### config.mk
export PLATFORM = ihp-sg13g2
export DESIGN_NAME = mem_wb_stage
export DESIGN_NICKNAME = d
export VERILOG_FILES = /design/src/rtl/mem_wb_stage.sv
export SDC_FILE = /design/constraint.sdc
export NUM_CORES = 1
export LEC_CHECK = 0
export BUFFER_PORTS_ARGS = -buffer_cell sg13g2_buf_2
export CAP_MARGIN = 10
export CORE_UTILIZATION = 46
export DETAILED_ROUTE_END_ITERATION = 10
export PLACE_DENSITY = 0.78
export RECOVER_POWER = 50
export REMOVE_ABC_BUFFERS = 1
export SLEW_MARGIN = 25
export SYNTH_ARGS = -nofsm -noshare
export SYNTH_HDL_FRONTEND = slang
export SYNTH_SLANG_ARGS = --single-unit
### constraint.sdc
create_clock -name clk -period 1.3 [get_ports clk]
set_clock_uncertainty 0.15 [all_clocks]
set_input_delay 0.325 -clock clk [delete_from_list [all_inputs] [get_ports clk]]
set_output_delay 0.325 -clock clk [all_outputs]
set_load 0.05 [all_outputs]
### src/rtl/mem_wb_stage.sv
// MEM/WB pipeline register with stall/flush, writeback mux, sticky halt and
// a saturating retired-instruction counter.
module mem_wb_stage #(
  parameter int DW = 16,
  parameter int RW = 4
) (
  input  logic          clk,
  input  logic          rst,
  input  logic          mem_valid,
  input  logic [DW-1:0] mem_out,
  input  logic [DW-1:0] aluout,
  input  logic [DW-1:0] pc_plus2,
  input  logic          memtoreg,
  input  logic          pcs_sel,
  input  logic          regwrite,
  input  logic [RW-1:0] dstreg,
  input  logic          halt_in,
  input  logic          stall,
  input  logic          flush,
  output logic [DW-1:0] wb_data,
  output logic [RW-1:0] wb_reg,
  output logic          wb_en,
  output logic          halt,
  output logic [15:0]   retired
);

  typedef struct packed {
    logic          valid;
    logic [DW-1:0] data;
    logic [RW-1:0] rd;
    logic          regwrite;
    logic          halt;
  } wb_pipe_t;

  wb_pipe_t        q;
  logic [DW-1:0]   sel_data;

  // Writeback value is chosen ahead of the register; PCS outranks a load.
  always_comb begin
    sel_data = aluout;
    if (pcs_sel)       sel_data = pc_plus2;
    else if (memtoreg) sel_data = mem_out;
  end

  always_ff @(posedge clk) begin
    if (rst) begin
      q       <= '0;
      retired <= '0;
    end else if (!halt) begin
      if (flush) begin
        q <= '0;
      end else if (!stall) begin
        q <= '{valid: mem_valid, data: sel_data, rd: dstreg,
               regwrite: regwrite, halt: halt_in};
        if (mem_valid && retired != 16'hFFFF)
          retired <= retired + 16'd1;
      end
    end
  end

  // Once a valid HLT is captured the register freezes, so this stays set until rst.
  assign halt    = q.valid & q.halt;
  assign wb_data = q.data;
  assign wb_reg  = q.rd;
  assign wb_en   = q.valid & q.regwrite & (q.rd != '0) & ~halt;

endmodule
# Word level (Yosys, flattened, before mapping)
# Index checks and enable logic that the tools add are counted.
# classes
addsub	1
n_eq_ne	2
n_mux	4
bitwise_logic	7
reduce_logical	4
# ops
op	count
23-bit 2-to-1 mux	2
16-bit 2-to-1 mux	2
16-bit by 1-bit adder with 16-bit output, second input constant	1
16-bit != test, second input constant	1
1-bit bitwise AND	4
4-bit AND reduction	1
4-bit nonzero test	1
1-bit inverter	3
2-bit by 1-bit != test with 1-bit output, second input constant	1
2-bit AND reduction	1
1-bit logical AND	1
# word_totals
regBits	39
in_bits	61
output_inout_bits	38
elab_cells	24

# Longest topological paths before layout
# Gate-level depths: netlist (run 1).
# depth
ltp_word	4
mapped_depth	6
ltp_nobuf	4

# Worst setup path before layout (run 1)
# OpenSTA, ideal clock, no wires.
# synth_path
path_type	register to register
start	reg retired[0]
end	reg retired[8]
setup_time_ps	122
arrival_time_ps	1182
required_time_ps	1028
slack_ps	-154
path_stages_with_launch	6
n_path_buf	1
synth_period_minus_slack_ps	1454
cell_sequence	dfrbpq_1 and2_2 nand4_1 buf_4 nor4_1 mux2_1
# synth_between
elab_chain_cells	3
word_cells_on_any_way	4
cone_classes	add/sub (1); eq/ne (1); reduce/logical (2)
# synth_lines
element	line_no	text
from (decl)	24	output logic [15:0] retired
from (signal assigned)	56	retired <= retired + 16'd1;
branches (longest 3 deep; another with 16-bit by 1-bit adder with 16-bit output)	--	
# Parallel ways; which one is timed is not known.
# A chain may end at the register's enable or synchronous reset.

# Final worst setup path (run 1)
# layout_path
start	reg retired[1]
end	reg retired[9]
# Same word-level chain as after synthesis.

==> impl_metrics.toml, run 1 <==
[routing]
dr.pass1.iters = 6
dr_wl_metal3_um = 3420
wl_per_cell_um = 23.9
drt_iter0_markers = 144
wl_metal2_um = 6060
drc_errors = 0
final_antenna_net_count = 0
wl_metal4_um = 208
via_per_inst = 5.34
routed_wl_um = 9690
highest_layer = "Metal4"
route.vias.total = 2170

[power_and_ir_drop]
total_leakage_power_uw = 0.213
p_per_area_mw_per_mm2 = 437
max-vdd-ir-drop_mv = 4.06

[worst_setup_path]
startpoint_type = "flip-flop"
crit_fanout = 5
critical_path_class = "flip-flop to flip-flop"
reg2reg_slack_ns = 0.05
reg2reg_depth = 5
cp.arrival_ns = 1.21
cp-end-kind = "flip-flop"
worstPathRequired_ns = 1.26
r2r_end = "retired[9]"
r2r_start = "retired[1]"

[clock_network]
cts-buffers-inserted = 9
cts_sinks = 39
hold_buffers = 0
htree_levels = 3
cts_tree = "done"
path_clk_slew_ns = 0.04
clk_latency_ns = 0.23
cts_root_buf = "buf_4"
cts_buffer_depth = 2

[synth]
netlist_instances = 251
synth_compound_area_frac = 0.0887
synth_comb_area_leader = "simple AND/OR/NAND/NOR gates"
synth_seq_cells = 39
synth-seq-area-share = 0.454
avgSynthCellArea_sq_um = 16.8
synthSimpleGateAreaFrac = 0.204
yosysWarningCount = 1
synth_mux_area_frac = 0.168
mappedNetlistArea_sq_mm = 0.00421
synth.distinct_cells = 28
synth_xor_area_frac = 0

[sta]
slew_violations = 0
finalSetupViolCount = 0
fanout_violations = 0
relSlewSlack = 0.905
hold_viol = 0
fmax_mhz = 799
final.period_utilization = 0.963
worstMarginPinSlew_ns = 0.239
fin_hold_ws_ns = 0.133
final.min_clock_period_ns = 1.25

[outcome]
status = "finished clean"

[global_route]
grt_pass1_wl_um = 14300
antenna_found_initial = 0
overflow = 0
grt_pass1_vias = 2172
grt_use_total = 0.0757
grt_max_degree = 9

[cells_and_area]
ff_latch_area_sq_mm = 0.00191
n_antenna_cell = 0
syn_to_final_growth_pct = 35.3
drive_gt1_frac = 0.315
fill_cells = 458
stdcell_area_sq_mm = 0.00569
layout.nets = 468
multi_input_area_sq_mm = 0.00197

[die]
rows = 24
dieHeight_um = 131
die_width_um = 131
fp.coreArea_sq_mm = 0.00862
initial_utilization = 0.488
ios = 99
dieArea_sq_mm = 0.0171
taps = 0

[placed_design]
numPortBuffers = 98
place_area_sq_mm = 0.00548
place_congestion = 0.509
dpl.hpwl_um = 8010

[min_path]
worstHoldEndpoint = "retired[4]"
hold_class = "input port to flip-flop"
hold_start = "rst"
hold_depth = 2

[job]
max_cap_viol_count = 0
==> repair_timing <==
item | CTS | global route
gates resized for setup | 1 | 6
setup endpoints to repair | 2 | 9
setup buffers | 0 | 6
pin swaps | 0 | 5
endpoints found under the hold margin | 0 | 0
==> through the flow <==
stage | utilization | setup slack (ns) | cells | power [uW] | TNS (ns)
CTS | 0.651 | 0.0137 | 400 | 2500 | 0
floorplan | - | -0.383 | 250 | 1820 | -6.89
detailed placement | 0.635 | -0.0947 | 391 | 1980 | -0.800
global placement | 0.635 | -0.0800 | 391 | 1970 | -0.475
finish | 0.660 | 0.0483 | 406 | 2490 | 0
global route | 0.660 | -0.00868 | 406 | 2580 | -0.0204
==> report_power, final <==
part	switching [uW]	internal, uW	total (uW)
sequential	9.64	1650	1660
combinational	152	149	301
clock	271	256	527
total	432	2060	2490
==> area by class of cell <==
class | instances | area share
repair buffers | 146 | 0.237
flip-flops and latches | 39 | 0.336
inverters | 8 | 0.00765
clock buffers | 9 | 0.0229
multi-input cells | 164 | 0.346
clock inverters | 1 | 0.000956
tie cells | 39 | 0.0497
==> cells by family after synthesis <==
logic type	count (synthesis)
buffers and inverters	47
other	1
AND/OR/NAND/NOR	90
AO/OA/AOI/OAI	35
multiplexers	39
flip-flops	39
==> worst max path at each step <==
stage | slack (ns) | from | endpoint | cells past startpoint
after floorplan | -0.38 | retired[0] | retired[8] | 4
after global placement | -0.08 | flush | retired[13] | 6
after detailed placement | -0.09 | flush | retired[13] | 6
after CTS | 0.01 | q[22] | halt | 3
after global routing | -0.009 | retired[13] | retired[1] | 5
final | 0.05 | retired[1] | retired[9] | 5
==> cells in the mapped netlist <==
| master | n | area share |
|---|---|---|
| buf_1 | 33 | 0.057 |
| buf_4 | 2 | 0.0069 |
| mux2_1 | 39 | 0.17 |
| nand2_2 | 1 | 0.0026 |
| and3_1 | 2 | 0.0060 |
| a22oi_1 | 22 | 0.057 |
| nor2_2 | 1 | 0.0026 |
| nand3_1 | 6 | 0.013 |
| and2_1 | 1 | 0.0022 |
| nor4_1 | 7 | 0.018 |
| a221oi_1 | 3 | 0.010 |
| a21oi_1 | 8 | 0.017 |
| and4_1 | 2 | 0.0069 |
| dfrbpq_1 | 39 | 0.45 |
| or2_1 | 1 | 0.0022 |
| nor3_1 | 6 | 0.013 |
| nor4_2 | 4 | 0.021 |
| nand2_1 | 5 | 0.0086 |
| o21ai_1 | 2 | 0.0043 |
| tiehi | 1 | 0.0017 |
| inv_1 | 8 | 0.010 |
| or4_1 | 2 | 0.0069 |
| nor2b_1 | 9 | 0.019 |
| nor3_2 | 1 | 0.0039 |
| nor2_1 | 35 | 0.060 |
| buf_2 | 4 | 0.0086 |
| nand4_1 | 6 | 0.016 |
| and2_2 | 1 | 0.0026 |
==> cells in the final DEF (no fill, tap or decap), types with 5 or more instances in the layout <==
cell type,count
nand2_1,5
nor4_2,6
buf_8,5
nand4_1,6
tiehi,39
buf_1,39
mux2_1,39
nor2_1,35
a22oi_1,22
dfrbpq_1,38
nand3_1,6
nor4_1,5
nor2b_1,9
buf_4,13
a21oi_1,8
nor3_1,5
inv_1,9
buf_2,98
==> critical path, stage by stage (launching register included) <==
cell      delay (ns)
dfrbpq_1        0.19
and2_2          0.12
nand4_1         0.15
buf_2           0.15
nor4_1          0.19
mux2_1          0.19
==> layer usage <==
metal   global-route usage  up-vias
Metal1                   -     1180
Metal2               0.221      943
Metal3              0.0970       47
Metal4             0.00137        0
Metal5                   0        -
Note: power is estimated with default switching activity, not from simulation.
==> run 2: changes to the inputs <==
--- a/config.mk
+++ b/config.mk
@@ -11,7 +11,6 @@
 export DETAILED_ROUTE_END_ITERATION = 10
 export PLACE_DENSITY = 0.78
 export RECOVER_POWER = 50
-export REMOVE_ABC_BUFFERS = 1
 export SLEW_MARGIN = 25
 export SYNTH_ARGS = -nofsm -noshare
 export SYNTH_HDL_FRONTEND = slang
==> impl_metrics.toml, run 2 (same netlist as run 1, synthesis figures left out) <==
[clock_network]
cts_tree = "done"
path_clk_slew_ns = 0.05
cts_sinks = 39
cts_buffer_depth = 2
hold_buffers = 0
cts_root_buf = "buf_4"
cts-buffers-inserted = 9
clk_latency_ns = 0.23
htree_levels = 3

[worst_setup_path]
reg2reg_depth = 6
startpoint_type = "flip-flop"
cp.arrival_ns = 1.19
reg2reg_slack_ns = 0.05
cp-end-kind = "flip-flop"
r2r_end = "retired[13]"
r2r_start = "retired[0]"
crit_fanout = 8
worstPathRequired_ns = 1.24
critical_path_class = "flip-flop to flip-flop"

[routing]
wl_per_cell_um = 23.3
routed_wl_um = 9580
dr.pass1.iters = 4
route.vias.total = 2232
drc_errors = 0
via_per_inst = 5.42
final_antenna_net_count = 0
drt_iter0_markers = 81

[die]
dieArea_sq_mm = 0.0171
die_width_um = 131
initial_utilization = 0.488
ios = 99
fp.coreArea_sq_mm = 0.00862
rows = 24
taps = 0
dieHeight_um = 131

[cells_and_area]
final_common_cell = "buf_2"
final_cell_mix = "buf_2, buf_1, mux2_1, tiehi, nor2_1"
drive_gt1_frac = 0.296
layout.nets = 468
n_antenna_cell = 0
fill_cells = 455
syn_to_final_growth_pct = 36.7
finalNonFillerCells = 412

[global_route]
antenna_found_initial = 0
overflow = 0
grt_max_degree = 9
grt_pass1_wl_um = 14400
grt_pass1_vias = 2240
grt_use_total = 0.0757

[power_and_ir_drop]
power_uw = 2550
total_leakage_power_uw = 0.208
combinationalPowerShare = 0.114
p_per_area_mw_per_mm2 = 443
cellInternalPower_uw = 2100
power_switching_share = 0.175
p_sw_uw = 445
p_seq_frac = 0.653
clockPowerShare = 0.234
max-vdd-ir-drop_mv = 3.16

[sta]
final.min_clock_period_ns = 1.25
slew_violations = 0
worstMarginPinSlew_ns = 0.239
finalSetupViolCount = 0
relSlewSlack = 0.905
hold_viol = 0
fmax_mhz = 797
final.period_utilization = 0.965
fanout_violations = 0

[placed_design]
place_congestion = 0.562
numPortBuffers = 98
dpl.hpwl_um = 7790
placedCellCount = 387

[min_path]
hold_start = "halt_in"
hold_class = "input port to flip-flop"
hold_depth = 3
worstHoldEndpoint = "q[0]"

[job]
max_cap_viol_count = 0

[outcome]
status = "finished clean"
-- run 2: cell types whose count changed in the layout (fill, tap and decap cells not counted), moves of 2 or more --
cell | before | now
nor4_1 | 5 | 3
nor4_2 | 6 | 8
buf_2 | 98 | 80
dfrbpq_2 | 1 | 9
dfrbpq_1 | 38 | 30
buf_1 | 39 | 62
-- run 2: repair_timing --
action / 4_1_cts / 5_1_grt
resized for setup: 3 / 5
pin swaps: 0 / 5
endpoints found under the setup margin: 1 / 9
setup buffers: 0 / 9
hold endpoints to repair: 0 / 0
-- run 2: worst max-delay path by stage --
stage          startpoint           to  slack (ns)  depth (start not counted)
2_1_floorplan       stall   retired[6]       -0.03                          5
3_3_place_gp        stall  retired[11]      -0.008                          7
3_5_place_dp        stall  retired[12]       -0.05                          6
4_1_cts        retired[0]  retired[12]        0.02                          6
5_1_grt        retired[0]  retired[13]      -0.005                          6
6_report       retired[0]  retired[13]        0.05                          6
-- run 2: power groups by stage --
stage                     clock network [uW]  logic (uW)  registers (uW)
after floorplan                            0         177            1680
after global placement                     0         286            1680
after detailed placement                   0         292            1680
after CTS                                610         294            1660
after global routing                     659         315            1660
final                                    595         290            1660
-- run 2: layout make-up --
cell class / instances / area (sq um) / area share
flip-flops and latches: 39 / 1930 / 0.335
clock inverters: 1 / 5.44 / 0.000946
multi-input cells: 164 / 2000 / 0.347
inverters: 8 / 43.5 / 0.00757
tie cells: 39 / 283 / 0.0492
repair buffers: 146 / 1320 / 0.230
clock buffers: 15 / 174 / 0.0303
-- run 2: worst max-delay path, stage by stage, from the launching register on --
cell and delay, ns:
dfrbpq_2 0.18, and2_2 0.11, nand4_1 0.12, buf_4 0.13, buf_1 0.08, or4_1 0.20, a221oi_1 0.14
-- run 2: metal layers --
metal,vias up,routed length (um),global-route usage
Metal1,1183,-,-
Metal2,977,5410,0.207
Metal3,66,3920,0.109
Metal4,6,236,0
Metal5,-,20,0
-- run 2: per-stage QoR --
stage                     utilization  instance area [sq um]  TNS (ns)  hold WS (ns)  setup WS (ns)
final                           0.667                   5750         0         0.138         0.0456
after global routing            0.667                   5750  -0.00577         0.133       -0.00547
after CTS                       0.661                   5700         0         0.128         0.0185
after detailed placement        0.637                   5500    -0.310         0.155        -0.0505
after global placement          0.637                   5500   -0.0150         0.144       -0.00779
after floorplan                     -                   4520   -0.0902         0.130        -0.0316
==> run 3: changes to the inputs <==
--- a/config.mk
+++ b/config.mk
@@ -9,7 +9,7 @@
 export CAP_MARGIN = 10
 export CORE_UTILIZATION = 46
 export DETAILED_ROUTE_END_ITERATION = 10
-export PLACE_DENSITY = 0.78
+export PLACE_DENSITY_LB_ADDON = 0.3
 export RECOVER_POWER = 50
 export SLEW_MARGIN = 25
 export SYNTH_ARGS = -nofsm -noshare
==> impl_metrics.toml, run 3 (same netlist as run 1, synthesis figures left out) <==
[routing]
dr.pass1.iters = 4
drt_iter0_markers = 77
drc_errors = 0
route.vias.total = 2175
via_per_inst = 5.20
final_antenna_net_count = 0
routed_wl_um = 9710
wl_per_cell_um = 23.2

[clock_network]
cts_tree = "done"
path_clk_slew_ns = 0.05
cts_root_buf = "buf_4"
cts-buffers-inserted = 9
cts_sinks = 39
clk_latency_ns = 0.22
hold_buffers = 0
cts_buffer_depth = 2
htree_levels = 3

[global_route]
use_metal2 = 0.201
overflow = 0
grt_pass1_wl_um = 14600
grt_pass1_vias = 2266
grt_max_degree = 9
grt_use_total = 0.0761
metal3_usage = 0.114
antenna_found_initial = 0
grtUsagemetal4 = 0.00110
globalRoute.busiestLayer = "Metal2"

[worst_setup_path]
cp.arrival_ns = 0.79
crit_fanout = 3
startpoint_type = "flip-flop"
critical_path_class = "flip-flop to primary output"
worstPathRequired_ns = 0.82
r2r_start = "retired[5]"
cpLargestDelayFamily = "simple AND/OR/NAND/NOR gates"
reg2reg_depth = 4
path_cells = "nor4_2, nor3_2, buf_8"
crit_slowest_cell = "dfrbpq_2"
cp-end-kind = "primary output"
reg2reg_slack_ns = 0.06
critical_path_buf_inv_count = 1
r2r_end = "retired[13]"
critPathMaxStageDelay_ns = 0.20

[min_path]
hold_start = "regwrite"
hold_depth = 3
hold_class = "input port to flip-flop"
worstHoldEndpoint = "q[1]"

[cells_and_area]
multi_input_area_sq_mm = 0.00199
syn_to_final_growth_pct = 37.4
n_antenna_cell = 0
finalNonFillerCells = 418
final_util = 0.671
ff_latch_area_sq_mm = 0.00193
final_common_cell = "buf_2"
layout.nets = 474
drive_gt1_frac = 0.285
final_cell_mix = "buf_2, buf_1, mux2_1, tiehi, nor2_1"
fill_cells = 429

[placed_design]
placedCellCount = 390
numPortBuffers = 98
place_ws_ns = -0.0819
dpl.hpwl_um = 7920
place_congestion = 0.570

[sta]
rsz0062_at_grt = "true"
fmax_mhz = 789
fin_hold_ws_ns = 0.149
hold_viol = 0
fanout_violations = 0
fin_setup_tns_ns = 0
final.min_clock_period_ns = 1.27
finalSetupViolCount = 0
relSlewSlack = 0.904
final.period_utilization = 0.974
worstMarginPinSlew_ns = 0.240
slew_violations = 0
final.setup.worst_slack_ns = 0.0332

[power_and_ir_drop]
max-vdd-ir-drop_mv = 5.78
total_leakage_power_uw = 0.211
p_per_area_mw_per_mm2 = 441

[die]
taps = 0
initial_utilization = 0.488
dieHeight_um = 131
fp.coreArea_sq_mm = 0.00862
dieArea_sq_mm = 0.0171
die_width_um = 131
rows = 24
ios = 99

[outcome]
status = "finished clean"

[job]
max_cap_viol_count = 0
-- run 3: cell types whose count changed in the layout (fill, tap and decap cells not counted), moves of 2 or more --
cell      delta
dfrbpq_2     +2
buf_4        +2
buf_2        -4
buf_1        +9
dfrbpq_1     -2
-- run 3: metal layers --
metal	routed length, um	part of all wire
Metal4	143	0.015
Metal3	4020	0.41
Metal5	0	0
Metal2	5550	0.57
-- run 3: final cells by class --
cell class	instances	share of cell area
timing repair buffer	152	0.235
inverter	8	0.00753
tie	39	0.0489
multi-input combinational	164	0.344
sequential	39	0.334
clock buffer	15	0.0301
clock inverter	1	0.000941
-- run 3: power breakdown --
part | internal (uW) | switching [uW]
clock | 308 | 284
sequential | 1650 | 9.86
combinational | 142 | 151
total | 2100 | 445
-- run 3: worst max path at each step --
stage / start / to / slack (ns) / cells after the start
3_3_place_gp: stall / retired[7] / -0.05 / 6
3_5_place_dp: stall / retired[14] / -0.08 / 7
2_1_floorplan: stall / retired[6] / -0.03 / 5
4_1_cts: retired[1] / retired[15] / 0.003 / 6
5_1_grt: wb_reg[2] / wb_en / -0.04 / 3
6_report: wb_reg[2] / wb_en / 0.03 / 3
-- run 3: through the flow --
step	area, sq um	total power (uW)
finish	5780	2550
global route	5780	2630
CTS	5740	2570
detailed placement	5540	1980
global placement	5540	1970
floorplan	4520	1860
-- run 3: timing repair --
action / CTS / global route
setup endpoints to repair: 3 / 12
setup buffers: 0 / 12
pin swaps: 1 / 9
resized for setup: 3 / 8
-- run 3: worst reg2reg max path: cells and delay by family, from the launching register on --
family | cells | stage delay, ns
AND/OR/NAND/NOR | 3 | 0.60
flip-flops | 1 | 0.22
AO/OA/AOI/OAI | 1 | 0.14
